--- src/rtl/fractal_sync_rf_arbiter.sv ---
`timescale 1ns / 1ps
`default_nettype none
// ============================================================================
// Module      : fractal_sync_rf_arbiter
// Description : Shares the N_PORTS check ports of a 1D remote synchronization
//               register file among N_REQ requesters. Up to N_PORTS requests
//               are granted per cycle in round-robin order. The RF verdict is
//               registered per requester and returned on a valid/ready
//               response channel. A RUN/DRAIN/HALTED FSM quiesces RF traffic.
//               Optional statistics counters: FRACTAL_SYNC_RF_ARB_STATS_EN.
// Revision    : 1.0 - initial release
// ============================================================================
module fractal_sync_rf_arbiter #(
  parameter int unsigned N_REQ       = 4,
  parameter int unsigned N_PORTS     = 2,
  parameter int unsigned LEVEL_WIDTH = 1,
  parameter int unsigned ID_WIDTH    = 1
) (
  input  logic                                 clk_i,
  input  logic                                 rst_i,
  // requester side
  input  logic [N_REQ-1:0]                     req_valid_i,
  output logic [N_REQ-1:0]                     req_ready_o,
  input  logic [N_REQ-1:0][LEVEL_WIDTH-1:0]    req_level_i,
  input  logic [N_REQ-1:0][ID_WIDTH-1:0]       req_id_i,
  output logic [N_REQ-1:0]                     rsp_valid_o,
  input  logic [N_REQ-1:0]                     rsp_ready_i,
  output logic [N_REQ-1:0][1:0]                rsp_type_o,
  // register file side
  output logic [N_PORTS-1:0][LEVEL_WIDTH-1:0]  rf_level_o,
  output logic [N_PORTS-1:0][ID_WIDTH-1:0]     rf_id_o,
  output logic [N_PORTS-1:0]                   rf_check_o,
  input  logic [N_PORTS-1:0]                   rf_present_i,
  input  logic [N_PORTS-1:0]                   rf_sig_err_i,
  input  logic [N_PORTS-1:0]                   rf_bypass_i,
  input  logic [N_PORTS-1:0]                   rf_ignore_i,
  // quiesce control
  input  logic                                 halt_i,
  output logic                                 halted_o,
  // statistics
  input  logic                                 stat_clr_i,
  output logic [31:0]                          stat_grants_o,
  output logic [31:0]                          stat_errors_o
);

  localparam int unsigned C_PTR_W = (N_REQ > 1) ? $clog2(N_REQ) : 1;
  localparam int unsigned C_CNT_W = $clog2(N_PORTS + 1);

  localparam logic [1:0] C_RSP_WAIT   = 2'd0;
  localparam logic [1:0] C_RSP_SYNC   = 2'd1;
  localparam logic [1:0] C_RSP_MERGED = 2'd2;
  localparam logic [1:0] C_RSP_ERROR  = 2'd3;

  localparam logic [1:0] C_ST_RUN    = 2'd0;
  localparam logic [1:0] C_ST_DRAIN  = 2'd1;
  localparam logic [1:0] C_ST_HALTED = 2'd2;

  // A configuration with fewer requesters than ports cannot fill the ports.
  generate
    if (N_REQ < N_PORTS) begin : g_cfg_check
      $fatal(1, "fractal_sync_rf_arbiter: N_REQ must be >= N_PORTS");
    end
  endgenerate

  // --------------------------------------------------------------------------
  // State
  // --------------------------------------------------------------------------
  logic [C_PTR_W-1:0]                r_ptr;
  logic [1:0]                        r_state;
  logic [N_REQ-1:0]                  r_rsp_valid;
  logic [N_REQ-1:0][1:0]             r_rsp_type;

  // --------------------------------------------------------------------------
  // Combinational grant datapath
  // --------------------------------------------------------------------------
  logic                              w_grant_en;
  logic [N_REQ-1:0]                  w_eligible;
  logic [N_PORTS-1:0][1:0]           w_port_type;
  logic [N_REQ-1:0]                  w_grant;
  logic [N_REQ-1:0][1:0]             w_req_type;
  logic [N_PORTS-1:0]                w_port_vld;
  logic [N_PORTS-1:0][C_PTR_W-1:0]   w_port_sel;
  logic [C_PTR_W-1:0]                w_last;
  logic [C_CNT_W-1:0]                w_cnt;
  logic [C_PTR_W:0]                  w_sum;
  logic [C_PTR_W-1:0]                w_idx;
  logic [C_PTR_W-1:0]                w_ptr_nxt;
  logic [1:0]                        w_state_nxt;

  // Grants only flow in RUN, and a fresh halt request blocks them at once.
  assign w_grant_en = (r_state == C_ST_RUN) && !halt_i;

  // A requester may be served only if its response slot frees up this cycle.
  assign w_eligible = req_valid_i & (~r_rsp_valid | rsp_ready_i) & {N_REQ{w_grant_en}};

  // Classify each port's RF verdict; error dominates, then merge, then sync.
  always_comb begin
    w_port_type = '0;
    for (int k = 0; k < N_PORTS; k++) begin
      if (rf_sig_err_i[k]) begin
        w_port_type[k] = C_RSP_ERROR;
      end else if (rf_bypass_i[k] || rf_ignore_i[k]) begin
        w_port_type[k] = C_RSP_MERGED;
      end else if (rf_present_i[k]) begin
        w_port_type[k] = C_RSP_SYNC;
      end else begin
        w_port_type[k] = C_RSP_WAIT;
      end
    end
  end

  // Round-robin scan from the pointer; the k-th eligible requester takes port k.
  always_comb begin
    w_grant    = '0;
    w_req_type = '0;
    w_port_vld = '0;
    w_port_sel = '0;
    w_last     = '0;
    w_cnt      = '0;
    w_sum      = '0;
    w_idx      = '0;
    for (int off = 0; off < N_REQ; off++) begin
      w_sum = {1'b0, r_ptr} + (C_PTR_W + 1)'(off);
      if (w_sum >= (C_PTR_W + 1)'(N_REQ)) begin
        w_sum = w_sum - (C_PTR_W + 1)'(N_REQ);
      end
      w_idx = w_sum[C_PTR_W-1:0];
      if (w_eligible[w_idx] && (w_cnt < C_CNT_W'(N_PORTS))) begin
        w_grant[w_idx] = 1'b1;
        w_last         = w_idx;
        for (int k = 0; k < N_PORTS; k++) begin
          if (w_cnt == C_CNT_W'(k)) begin
            w_port_vld[k]     = 1'b1;
            w_port_sel[k]     = w_idx;
            w_req_type[w_idx] = w_port_type[k];
          end
        end
        w_cnt = w_cnt + C_CNT_W'(1);
      end
    end
  end

  // Drive the RF ports; idle ports present all-zero fields.
  always_comb begin
    rf_check_o = '0;
    rf_level_o = '0;
    rf_id_o    = '0;
    for (int k = 0; k < N_PORTS; k++) begin
      if (w_port_vld[k]) begin
        rf_check_o[k] = 1'b1;
        rf_level_o[k] = req_level_i[w_port_sel[k]];
        rf_id_o[k]    = req_id_i[w_port_sel[k]];
      end
    end
  end

  assign req_ready_o = w_grant;

  // Next pointer: one past the last requester served, wrapping at N_REQ.
  always_comb begin
    if (w_last == C_PTR_W'(N_REQ - 1)) begin
      w_ptr_nxt = '0;
    end else begin
      w_ptr_nxt = w_last + C_PTR_W'(1);
    end
  end

  // Pointer advances only in cycles that issued at least one grant.
  always_ff @(posedge clk_i or posedge rst_i) begin
    if (rst_i) begin
      r_ptr <= '0;
    end else if (|w_grant) begin
      r_ptr <= w_ptr_nxt;
    end
  end

  // --------------------------------------------------------------------------
  // Response registers
  // --------------------------------------------------------------------------
  // Load the verdict after a grant; a new grant overrides a retiring response.
  always_ff @(posedge clk_i or posedge rst_i) begin
    if (rst_i) begin
      r_rsp_valid <= '0;
      r_rsp_type  <= '0;
    end else begin
      for (int r = 0; r < N_REQ; r++) begin
        if (w_grant[r]) begin
          r_rsp_valid[r] <= 1'b1;
          r_rsp_type[r]  <= w_req_type[r];
        end else if (rsp_ready_i[r]) begin
          r_rsp_valid[r] <= 1'b0;
        end
      end
    end
  end

  assign rsp_valid_o = r_rsp_valid;
  assign rsp_type_o  = r_rsp_type;

  // --------------------------------------------------------------------------
  // Halt / drain FSM
  // --------------------------------------------------------------------------
  // DRAIN completes on the edge that retires the last outstanding response,
  // since no new grants can be issued while draining.
  always_comb begin
    w_state_nxt = r_state;
    case (r_state)
      C_ST_RUN: begin
        if (halt_i) begin
          w_state_nxt = C_ST_DRAIN;
        end
      end
      C_ST_DRAIN: begin
        if (!halt_i) begin
          w_state_nxt = C_ST_RUN;
        end else if ((r_rsp_valid & ~rsp_ready_i) == '0) begin
          w_state_nxt = C_ST_HALTED;
        end
      end
      C_ST_HALTED: begin
        if (!halt_i) begin
          w_state_nxt = C_ST_RUN;
        end
      end
      default: w_state_nxt = C_ST_RUN;
    endcase
  end

  // FSM state register.
  always_ff @(posedge clk_i or posedge rst_i) begin
    if (rst_i) begin
      r_state <= C_ST_RUN;
    end else begin
      r_state <= w_state_nxt;
    end
  end

  assign halted_o = (r_state == C_ST_HALTED);

  // --------------------------------------------------------------------------
  // Statistics
  // --------------------------------------------------------------------------
`ifdef FRACTAL_SYNC_RF_ARB_STATS_EN
  logic [31:0]        r_stat_grants;
  logic [31:0]        r_stat_errors;
  logic [C_CNT_W-1:0] w_n_errors;

  function automatic logic [31:0] sat_add(input logic [31:0] a, input logic [C_CNT_W-1:0] b);
    logic [32:0] s;
    s = {1'b0, a} + 33'(b);
    return s[32] ? 32'hFFFF_FFFF : s[31:0];
  endfunction

  // Count ports that returned an ERROR verdict for a granted request.
  always_comb begin
    w_n_errors = '0;
    for (int k = 0; k < N_PORTS; k++) begin
      if (w_port_vld[k] && (w_port_type[k] == C_RSP_ERROR)) begin
        w_n_errors = w_n_errors + C_CNT_W'(1);
      end
    end
  end

  // Saturating counters; clear wins over the same-cycle increment.
  always_ff @(posedge clk_i or posedge rst_i) begin
    if (rst_i) begin
      r_stat_grants <= '0;
      r_stat_errors <= '0;
    end else if (stat_clr_i) begin
      r_stat_grants <= '0;
      r_stat_errors <= '0;
    end else begin
      r_stat_grants <= sat_add(r_stat_grants, w_cnt);
      r_stat_errors <= sat_add(r_stat_errors, w_n_errors);
    end
  end

  assign stat_grants_o = r_stat_grants;
  assign stat_errors_o = r_stat_errors;
`else
  logic w_unused_stat_clr;

  assign w_unused_stat_clr = stat_clr_i;
  assign stat_grants_o     = '0;
  assign stat_errors_o     = '0;
`endif

endmodule
`default_nettype wire

--- config.mk ---
export PLATFORM = ihp-sg13g2
export DESIGN_NAME = fractal_sync_rf_arbiter
export DESIGN_NICKNAME = d
export VERILOG_FILES = /design/src/rtl/fractal_sync_rf_arbiter.sv
export SDC_FILE = /design/constraint.sdc
export NUM_CORES = 1
export LEC_CHECK = 0
export BUFFER_PORTS_ARGS = -buffer_cell sg13g2_buf_2
export CORE_MARGIN = 20
export CORE_UTILIZATION = 42
export DETAILED_ROUTE_END_ITERATION = 10
export GPL_ROUTABILITY_DRIVEN = 0
export HOLD_SLACK_MARGIN = 0.15
export PLACE_DENSITY = 0.68
export SLEW_MARGIN = 30
export SYNTH_ARGS = -nofsm -noshare
export SYNTH_HDL_FRONTEND = slang
export SYNTH_SLANG_ARGS = --single-unit
--- constraint.sdc ---
create_clock -name clk_i -period 2.4 [get_ports clk_i]
set_input_delay 0.6 -clock clk_i [delete_from_list [all_inputs] [get_ports clk_i]]
set_output_delay 0.6 -clock clk_i [all_outputs]
set_load 0.01 [all_outputs]
==> results of run 1 <==
cell type report:
| type | count | area [µm²] | share of cell area |
|---|---|---|---|
| multi-input cells | 312 | 3160 | 0.537 |
| inverters | 12 | 65.3 | 0.0111 |
| repair buffers | 155 | 1340 | 0.227 |
| flip-flops and latches | 16 | 784 | 0.133 |
| tie cells | 64 | 464 | 0.0789 |
| clock buffers | 5 | 72.6 | 0.0123 |
kinds of logic after synthesis:
kind of cell | count (synthesis) | synth area share
compound gates | 117 | 0.257
flops | 16 | 0.166
buf+inv | 107 | 0.169
other cells | 1 | 0.00154
mux | 10 | 0.0554
simple gates | 183 | 0.344
xor+xnor | 2 | 0.00616
placed cells by master, fill, tap and decap left out, types with 3 or more instances in the layout:
cell type,instances
tielo,64
a221oi_1,13
nand3b_1,5
nand3_1,36
nand2b_2,4
or2_1,4
nor3_2,3
buf_2,63
mux4_1,4
mux2_1,6
a21oi_1,22
nor2b_1,9
nand4_1,9
nand2b_1,11
nor3_1,8
and2_1,14
o21ai_1,46
buf_4,9
inv_1,12
buf_1,85
a21oi_2,3
nor2_1,36
dfrbpq_1,16
a22oi_1,25
nand2_1,33
or3_1,3
a21o_1,8
flip-flops by register name, summed over array words and instances (netlist names):
signal       count
r_state          2
rsp_valid_o      4
r_ptr            2
rsp_type_o       8
where the power goes:
part           internal, W  switching [W]
combinational     0.000453       0.000692
clock            0.0000761      0.0000568
sequential        0.000498      0.0000509
total              0.00103       0.000799
timing repair:
action	in CTS	in global routing
gates resized for setup	6	18
setup buffers	3	14
hold buffers	0	0
hold endpoints to repair	0	0
setup endpoints to repair	7	9
pin swaps	7	11
synth_stat cells:
library cell  count  area, µm²
buf_1            80        581
o21ai_1          46        417
nor2_1           37        269
nand3_1          36        327
nand2_1          33        240
a22oi_1          25        271
a21oi_1          24        218
dfrbpq_1         16        784
and2_1           15        136
nand2b_1         15        136
a221oi_1         13        189
buf_2            12        109
inv_1            12       65.3
nand4_1           9       98.0
nor2b_1           9       81.6
a21o_1            8        102
nor3_1            8       72.6
mux2_1            6        109
nand3b_1          5       63.5
mux4_1            4        152
or2_1             4       36.3
buf_4             3       43.5
nor3_2            3       49.0
or3_1             3       38.1
and3_1            2       25.4
and4_1            2       29.0
xnor2_1           2       29.0
a21oi_2           1       14.5
nand2_2           1       10.9
nor2_2            1       10.9
tielo             1       7.26
per-layer routing:
metal	part of all wire	wire length (µm)
Metal3	0.45	6730
Metal2	0.49	7330
Metal4	0.062	931
Metal5	0.0051	77
through the flow:
step                      worst slack (ps)  cell area (µm²)  cells  utilization
final                                -82.6             5890    564        0.546
after global routing                  -133             5890    564        0.546
after CTS                            -89.6             5700    550        0.529
after detailed placement              -101             5550    542        0.515
after global placement               -94.5             5550    542        0.515
after floorplan                        110             5170    499            -
how the worst min path moves through the flow:
stage                        from       endpoint  slack, ps  cells past startpoint
global placement    rsp_type_o[3]  rsp_type_o[3]        280                      2
floorplan           rsp_type_o[3]  rsp_type_o[3]        290                      2
global route        rsp_type_o[3]  rsp_type_o[3]        320                      2
finish              rsp_type_o[3]  rsp_type_o[3]        290                      2
detailed placement  rsp_type_o[3]  rsp_type_o[3]        290                      2
CTS                 rsp_type_o[3]  rsp_type_o[3]        300                      2
critical path, cell delays in order:
cell	delay [ps]
buf_2	60
nand2b_1	200
nand2_1	190
nor2_1	80
o21ai_1	120
nand4_1	150
buf_4	110
mux4_1	210
and2_1	90
buf_2	80
==> qor.yml, run 1 <==
grt_setup_unrepaired: "true"
clock.fmax_ghz: 0.403
fin_setup_tns_ps: -211
min_period_ps: 2480
drtPass1Iterations: 5
r2r_setup_slack_ps: 320
finalClockSkew_ps: 0.613
via_count: 3486
wirelength_mm: 15.1
dp_hpwl_mm: 12.4
critPathKind: "in -> out"
worst_r2r_endpoint: "rsp_type_o[0]"
rows: 27
p_total_w: 0.00183
grt_pass1_vias: 3342
syn_to_final_growth_pct: 24.9
fp.dieW_um: 146
diodes: 0
yosysSeqAreaShare: 0.166
crit_path_end_kind: "primary output"
rr_worst_depth: 18
worstPathRequired_ps: 1800
peakVddDrop_uv: 5820
wire_per_inst_um: 26.7
timing.rr.start: "r_state[0]"
drive_gt1_frac: 0.160
metal4_usage: 0.00390
whs_ps: 294
num_io_pins: 115
relSlewSlack: 0.809
syn_inst: 436
drc: 0
clk_path_buf_depth: 2
path_clk_slew_ps: 30
arrival_ps: 1880
gr-total-overflow: 0
hold_viol_final: 0
final-max-slew-violation-count: 0
synth_seq_cells: 16
antenna_found_initial: 0
fin_crit_sh: 1.03
portBuffers: 49
outcome: "complete, but fails checks"
grt_pass1_wl_mm: 22.6
cts_tree: "built"
synthDistinctLibCells: 31
layout.nets: 594
antenna_left: 0
grt_use_metal3: 0.147
drv_fanout: 0
syn_area_um2: 4710
cts_sinks: 16
grt.metal2_usage: 0.232
die_h_um: 146
cts_root_buffer: "buf_4"
numCtsBuffers: 5
first_iter_violations: 337
grt.busiest_layer: "Metal2"
start_kind: "input port"
crit_path_start: "rsp_ready_i[0]"
setup_viol: 4
cts-htree-levels: 2
vias_per_cell: 6.18
syn-mean-instance-area_um2: 10.8
setup_ws_ps: -82.6
core-area_um2: 10800
synth_warnings: 1
grt.total_usage: 0.0930
fillers: 700
crit_path_end: "rf_level_o[1]"
hold_class: "reg -> reg"
drv_cap: 0
clkLatencyLatePin_ps: 180
initial_core_util: 0.437
cellLeakagePower_nw: 320
violations: "negative setup slack"
p_per_area_nw_per_um2: 310
worst_pin_slew_ps: 479
taps: 0
critPathMaxFanout: 5
die-area_um2: 21300
grt_start_max_net_pins: 9
(Power assumes the default switching activity.)
==> inputs of run 2 (changes only) <==
--- a/config.mk
+++ b/config.mk
@@ -6,12 +6,14 @@
 export NUM_CORES = 1
 export LEC_CHECK = 0
 export BUFFER_PORTS_ARGS = -buffer_cell sg13g2_buf_2
+export CAP_MARGIN = 30
 export CORE_MARGIN = 20
 export CORE_UTILIZATION = 42
 export DETAILED_ROUTE_END_ITERATION = 10
 export GPL_ROUTABILITY_DRIVEN = 0
 export HOLD_SLACK_MARGIN = 0.15
 export PLACE_DENSITY = 0.68
+export SETUP_SLACK_MARGIN = 0.02
 export SLEW_MARGIN = 30
 export SYNTH_ARGS = -nofsm -noshare
 export SYNTH_HDL_FRONTEND = slang
==> run 2 against run 1 <==
Maximum frequency down 0.21%. Utilization grew 0.25 points. Final cell count is the same. Sequential cell count is the same. Largest cell class unchanged. The flow still finishes with violations (negative setup slack). First-iteration DRC count rose by 3.3%. Largest power group unchanged. Worst hold slack about the same. Wire length grew 0.24%. Sequential power hardly changed. Non-clock buffer count unchanged. Total power increased by 0.28%. Via count rose by 0.26%. Global-route usage unchanged.
==> qor.yml, run 2 (synthesized netlist as in run 1, its figures left out) <==
outcome: "complete, but fails checks"
violations: "negative setup slack"
hold_buffers: 0
fin_crit_sh: 1.04
critPathKind: "in -> out"
die-area_um2: 21300
pwr-share-comb: 0.628
switching_share: 0.437
core-area_um2: 10800
portBuffers: 49
drc: 0
wire_per_inst_um: 26.8
grt_setup_unrepaired: "true"
hold_class: "reg -> reg"
via_count: 3495
critPathMaxFanout: 5
hp-start: "rsp_type_o[3]"
final-max-slew-violation-count: 0
setup_viol: 4
antenna_left: 0
clk_path_buf_depth: 2
holdPathStages: 2
p_seq_frac: 0.299
drv_cap: 0
min_to: "rsp_type_o[3]"
rr_worst_depth: 18
cts_tree: "built"
arrival_ps: 1890
first_iter_violations: 348
vias_per_cell: 6.20
setup_ws_ps: -87.7
min_period_ps: 2490
timing.rr.start: "r_state[0]"
taps: 0
clock_power_share: 0.073
relSlewSlack: 0.808
cts-htree-levels: 2
wirelength_mm: 15.1
final_cell_mix: "85 x buf_1, 64 x tielo, 62 x buf_2"
largest_reg_flops: 8
fillers: 697
drv_fanout: 0
diodes: 0
crit_path_end_kind: "primary output"
p_per_area_nw_per_um2: 310
worst_pin_slew_ps: 481
r2r_setup_slack_ps: 310
clock.fmax_ghz: 0.402
cts_sinks: 16
worst_r2r_endpoint: "rsp_type_o[0]"
p_int_w: 0.00103
syn_to_final_growth_pct: 25.5
stdcell_count: 564
grt_pass1_wl_mm: 22.6
cellLeakagePower_nw: 319
hold_viol_final: 0
peakVddDrop_uv: 5780
p_total_w: 0.00183
metal4_usage: 0.00390
grt.metal2_usage: 0.232
gr-total-overflow: 0
antenna_found_initial: 0
cts_root_buffer: "buf_4"
dp_hpwl_mm: 12.4
grt_start_max_net_pins: 9
grt.busiest_layer: "Metal2"
final_common_cell: "buf_1"
rows: 27
whs_ps: 294
clkLatencyLatePin_ps: 180
fp.dieW_um: 146
grt.total_usage: 0.0930
grt_pass1_vias: 3342
start_kind: "input port"
worstPathRequired_ps: 1800
final_util: 0.549
grt_use_metal3: 0.147
finalClockSkew_ps: 0.636
drtPass1Iterations: 7
initial_core_util: 0.437
dp_cells: 542
numCtsBuffers: 5
layout.nets: 594
num_io_pins: 115
path_clk_slew_ps: 30
p_switching_w: 0.000800
die_h_um: 146
drive_gt1_frac: 0.161
==> run 2: cell count changes in the layout (fill, tap and decap cells not counted) <==
cell and change:
buf_2 -1, buf_4 -1, buf_8 +2, nand2_1 -1
nand2_2 +1
==> run 2: worst max path at each step <==
stage	startpoint	to	slack (ps)	cells past startpoint
detailed placement	rsp_ready_i[2]	rf_level_o[0]	-100	10
CTS	rsp_ready_i[3]	rf_level_o[1]	-90	12
global route	halt_i	rf_level_o[1]	-130	12
floorplan	rsp_ready_i[2]	rf_id_o[1]	110	9
global placement	rsp_ready_i[2]	rf_level_o[0]	-90	10
finish	rsp_ready_i[0]	rf_level_o[1]	-90	10
==> run 2: power groups by stage <==
stage	sequential, W	clock [W]	combinational (W)
floorplan	0.000547	0	0.000717
global placement	0.000550	0	0.00106
detailed placement	0.000551	0	0.00107
CTS	0.000549	0.000137	0.00108
global route	0.000559	0.000147	0.00125
finish	0.000548	0.000133	0.00115
==> run 2: area by class of cell <==
class	count	area [µm²]	share of cell area
Inverter	12	65.3	0.0110
Tie cell	64	464	0.0785
Clock buffer	5	72.6	0.0123
Timing Repair Buffer	155	1360	0.230
Multi-Input combinational cell	312	3170	0.535
Sequential cell	16	784	0.133
==> run 2: repair_timing <==
action / CTS / global route
setup buffers: 3 / 14
resized for setup: 6 / 21
setup endpoints to repair: 7 / 9
pin swaps: 6 / 11
==> run 2: metal layers <==
metal	up-vias	wire (µm)	share of wire
Metal3	213	6740	0.45
Metal4	12	1070	0.071
Metal1	1688	-	-
Metal5	-	53	0.0035
Metal2	1582	7260	0.48
==> run 2: per-stage QoR <==
stage                     cell area, µm²  setup TNS (ps)  worst slack, ps
after global routing                5910            -713             -133
after floorplan                     5170               0              110
after CTS                           5700            -206            -89.6
after detailed placement            5550            -403             -101
final                               5910            -216            -87.7
after global placement              5550            -317            -94.5
==> run 2: critical path: stages <==
cell and delay (ps):
buf_2 60, nand2b_1 200, nand2_1 190, nor2_1 70, o21ai_1 120, nand4_1 150, buf_4 110, mux4_1 210
and2_1 90, buf_2 80
==> inputs of run 3 (changes only) <==
--- a/config.mk
+++ b/config.mk
@@ -12,6 +12,7 @@
 export DETAILED_ROUTE_END_ITERATION = 10
 export GPL_ROUTABILITY_DRIVEN = 0
 export HOLD_SLACK_MARGIN = 0.15
+export MAX_ROUTING_LAYER = Metal4
 export PLACE_DENSITY = 0.68
 export SETUP_SLACK_MARGIN = 0.02
 export SLEW_MARGIN = 30
==> run 3 against run 2 <==
Via count is 0.49% lower. Critical endpoint unchanged. Register-to-register slack gained 30 ps. Sequential share of layout area unchanged. Worst hold slack better by 0.89 ps. The flow still finishes with violations (negative setup slack). Wire length increased by 0.19%. Die area unchanged.
==> qor.yml, run 3 (synthesized netlist as in run 1, its figures left out) <==
outcome: "complete, but fails checks"
violations: "negative setup slack"
grt_setup_unrepaired: "true"
finalClockSkew_ps: 0.358
grt.busiest_layer: "Metal2"
drive_gt1_frac: 0.161
peakVddDrop_uv: 5840
critPathMaxStageDelay_ps: 210
die_h_um: 146
p_per_area_nw_per_um2: 310
die-area_um2: 21300
grt.metal2_usage: 0.233
hold_viol_final: 0
cellLeakagePower_nw: 319
crit_path_end_kind: "primary output"
setup_ws_ps: -76.9
min_period_ps: 2480
critPathMaxFanout: 5
path_clk_slew_ps: 30
final_util: 0.549
arrival_ps: 1880
fin_area_um2: 5910
initial_core_util: 0.437
crit_top_cell: "buf_2"
grt_use_metal3: 0.146
p_total_w: 0.00184
fp.dieW_um: 146
grt.total_usage: 0.130
grt_pass1_vias: 3360
metal4_usage: 0.00390
diodes: 0
grt_pass1_wl_mm: 22.7
hold_buffers: 0
layout.nets: 594
cts_tree: "built"
num_io_pins: 115
final_common_cell: "buf_1"
cpMaxStageDelayCell: "mux4_1"
hold_class: "reg -> reg"
antenna_left: 0
core-area_um2: 10800
rows: 27
largest_reg_flops: 8
cts_sinks: 16
grt_start_max_net_pins: 9
drv_fanout: 0
final_cell_mix: "85 x buf_1, 64 x tielo, 62 x buf_2"
antenna_found_initial: 0
clkLatencyLatePin_ps: 180
place_area_um2: 5550
vias_per_cell: 6.17
worst_pin_slew_ps: 493
whs_ps: 295
final-max-slew-violation-count: 0
drtPass1Iterations: 5
start_kind: "input port"
wirelength_mm: 15.1
drc: 0
clk_path_buf_depth: 2
cts_root_buffer: "buf_4"
taps: 0
cp_cell_sequence: "buf_2, nand2b_1, nand2_1, nor2_1, o21ai_1, nand4_1, buf_4, mux4_1, and2_1, buf_2"
numCtsBuffers: 5
fin_crit_sh: 1.03
drv_cap: 0
dp_hpwl_mm: 12.4
relSlewSlack: 0.803
via_count: 3478
worstPathRequired_ps: 1800
gr-total-overflow: 0
syn_to_final_growth_pct: 25.5
setup_viol: 4
cts-htree-levels: 2
portBuffers: 49
clock.fmax_ghz: 0.404
stdcell_count: 564
wire_per_inst_um: 26.9
dp_cells: 542
critPathKind: "in -> out"
first_iter_violations: 320
-- run 3: cell counts in the layout (fill, tap and decap cells not counted) --
No cell type changed its count.
-- run 3: cell type report --
class | count | area, µm²
Inverter | 12 | 65.3
Sequential cell | 16 | 784
Timing Repair Buffer | 155 | 1360
Clock buffer | 5 | 72.6
Multi-Input combinational cell | 312 | 3170
Fill cell | 697 | 4860
Tie cell | 64 | 464
-- run 3: what timing repair did --
action	4_1_cts	5_1_grt
setup buffers	3	14
cloned	0	0
resized for setup	6	21
setup endpoints to repair	7	9
pin swaps	6	11
-- run 3: per-stage QoR --
| stage | setup TNS, ps | worst slack (ps) |
|---|---|---|
| global placement | -317 | -94.5 |
| detailed placement | -403 | -101 |
| global route | -713 | -133 |
| finish | -199 | -76.9 |
| floorplan | 0 | 110 |
| CTS | -206 | -89.6 |
-- run 3: metal layers --
layer / part of all wire / up-vias / routed length, µm
Metal1: - / 1684 / -
Metal2: 0.49 / 1572 / 7350
Metal3: 0.45 / 222 / 6790
Metal4: 0.066 / 0 / 1000
Metal5: 0 / - / 0
-- run 3: final timing paths --
check	slack, ps	depth (start not counted)	end	startpoint
setup / recovery	-80	10	rf_level_o[1]	rsp_ready_i[0]
hold / removal	290	2	rsp_type_o[3]	rsp_type_o[3]
setup reg to reg	340	18	rsp_type_o[0]	r_state[0]
hold reg to reg	290	2	rsp_type_o[3]	rsp_type_o[3]
max in group asynchronous	1240	4	r_state[0]	rst_i
min in group asynchronous	710	2	rsp_type_o[5]	rst_i
-- run 3: critical path: cells and delay by family --
family / cells / cell delay [ps]
buffers and inverters: 3 / 250
multiplexers: 1 / 210
AO/OA/AOI/OAI: 1 / 120
AND/OR/NAND/NOR: 5 / 700
-- run 3: report_power, final --
part	internal, W	total [W]	switching [W]
logic	0.000458	0.00115	0.000695
clock network	0.0000761	0.000133	0.0000568
registers	0.000498	0.000549	0.0000512
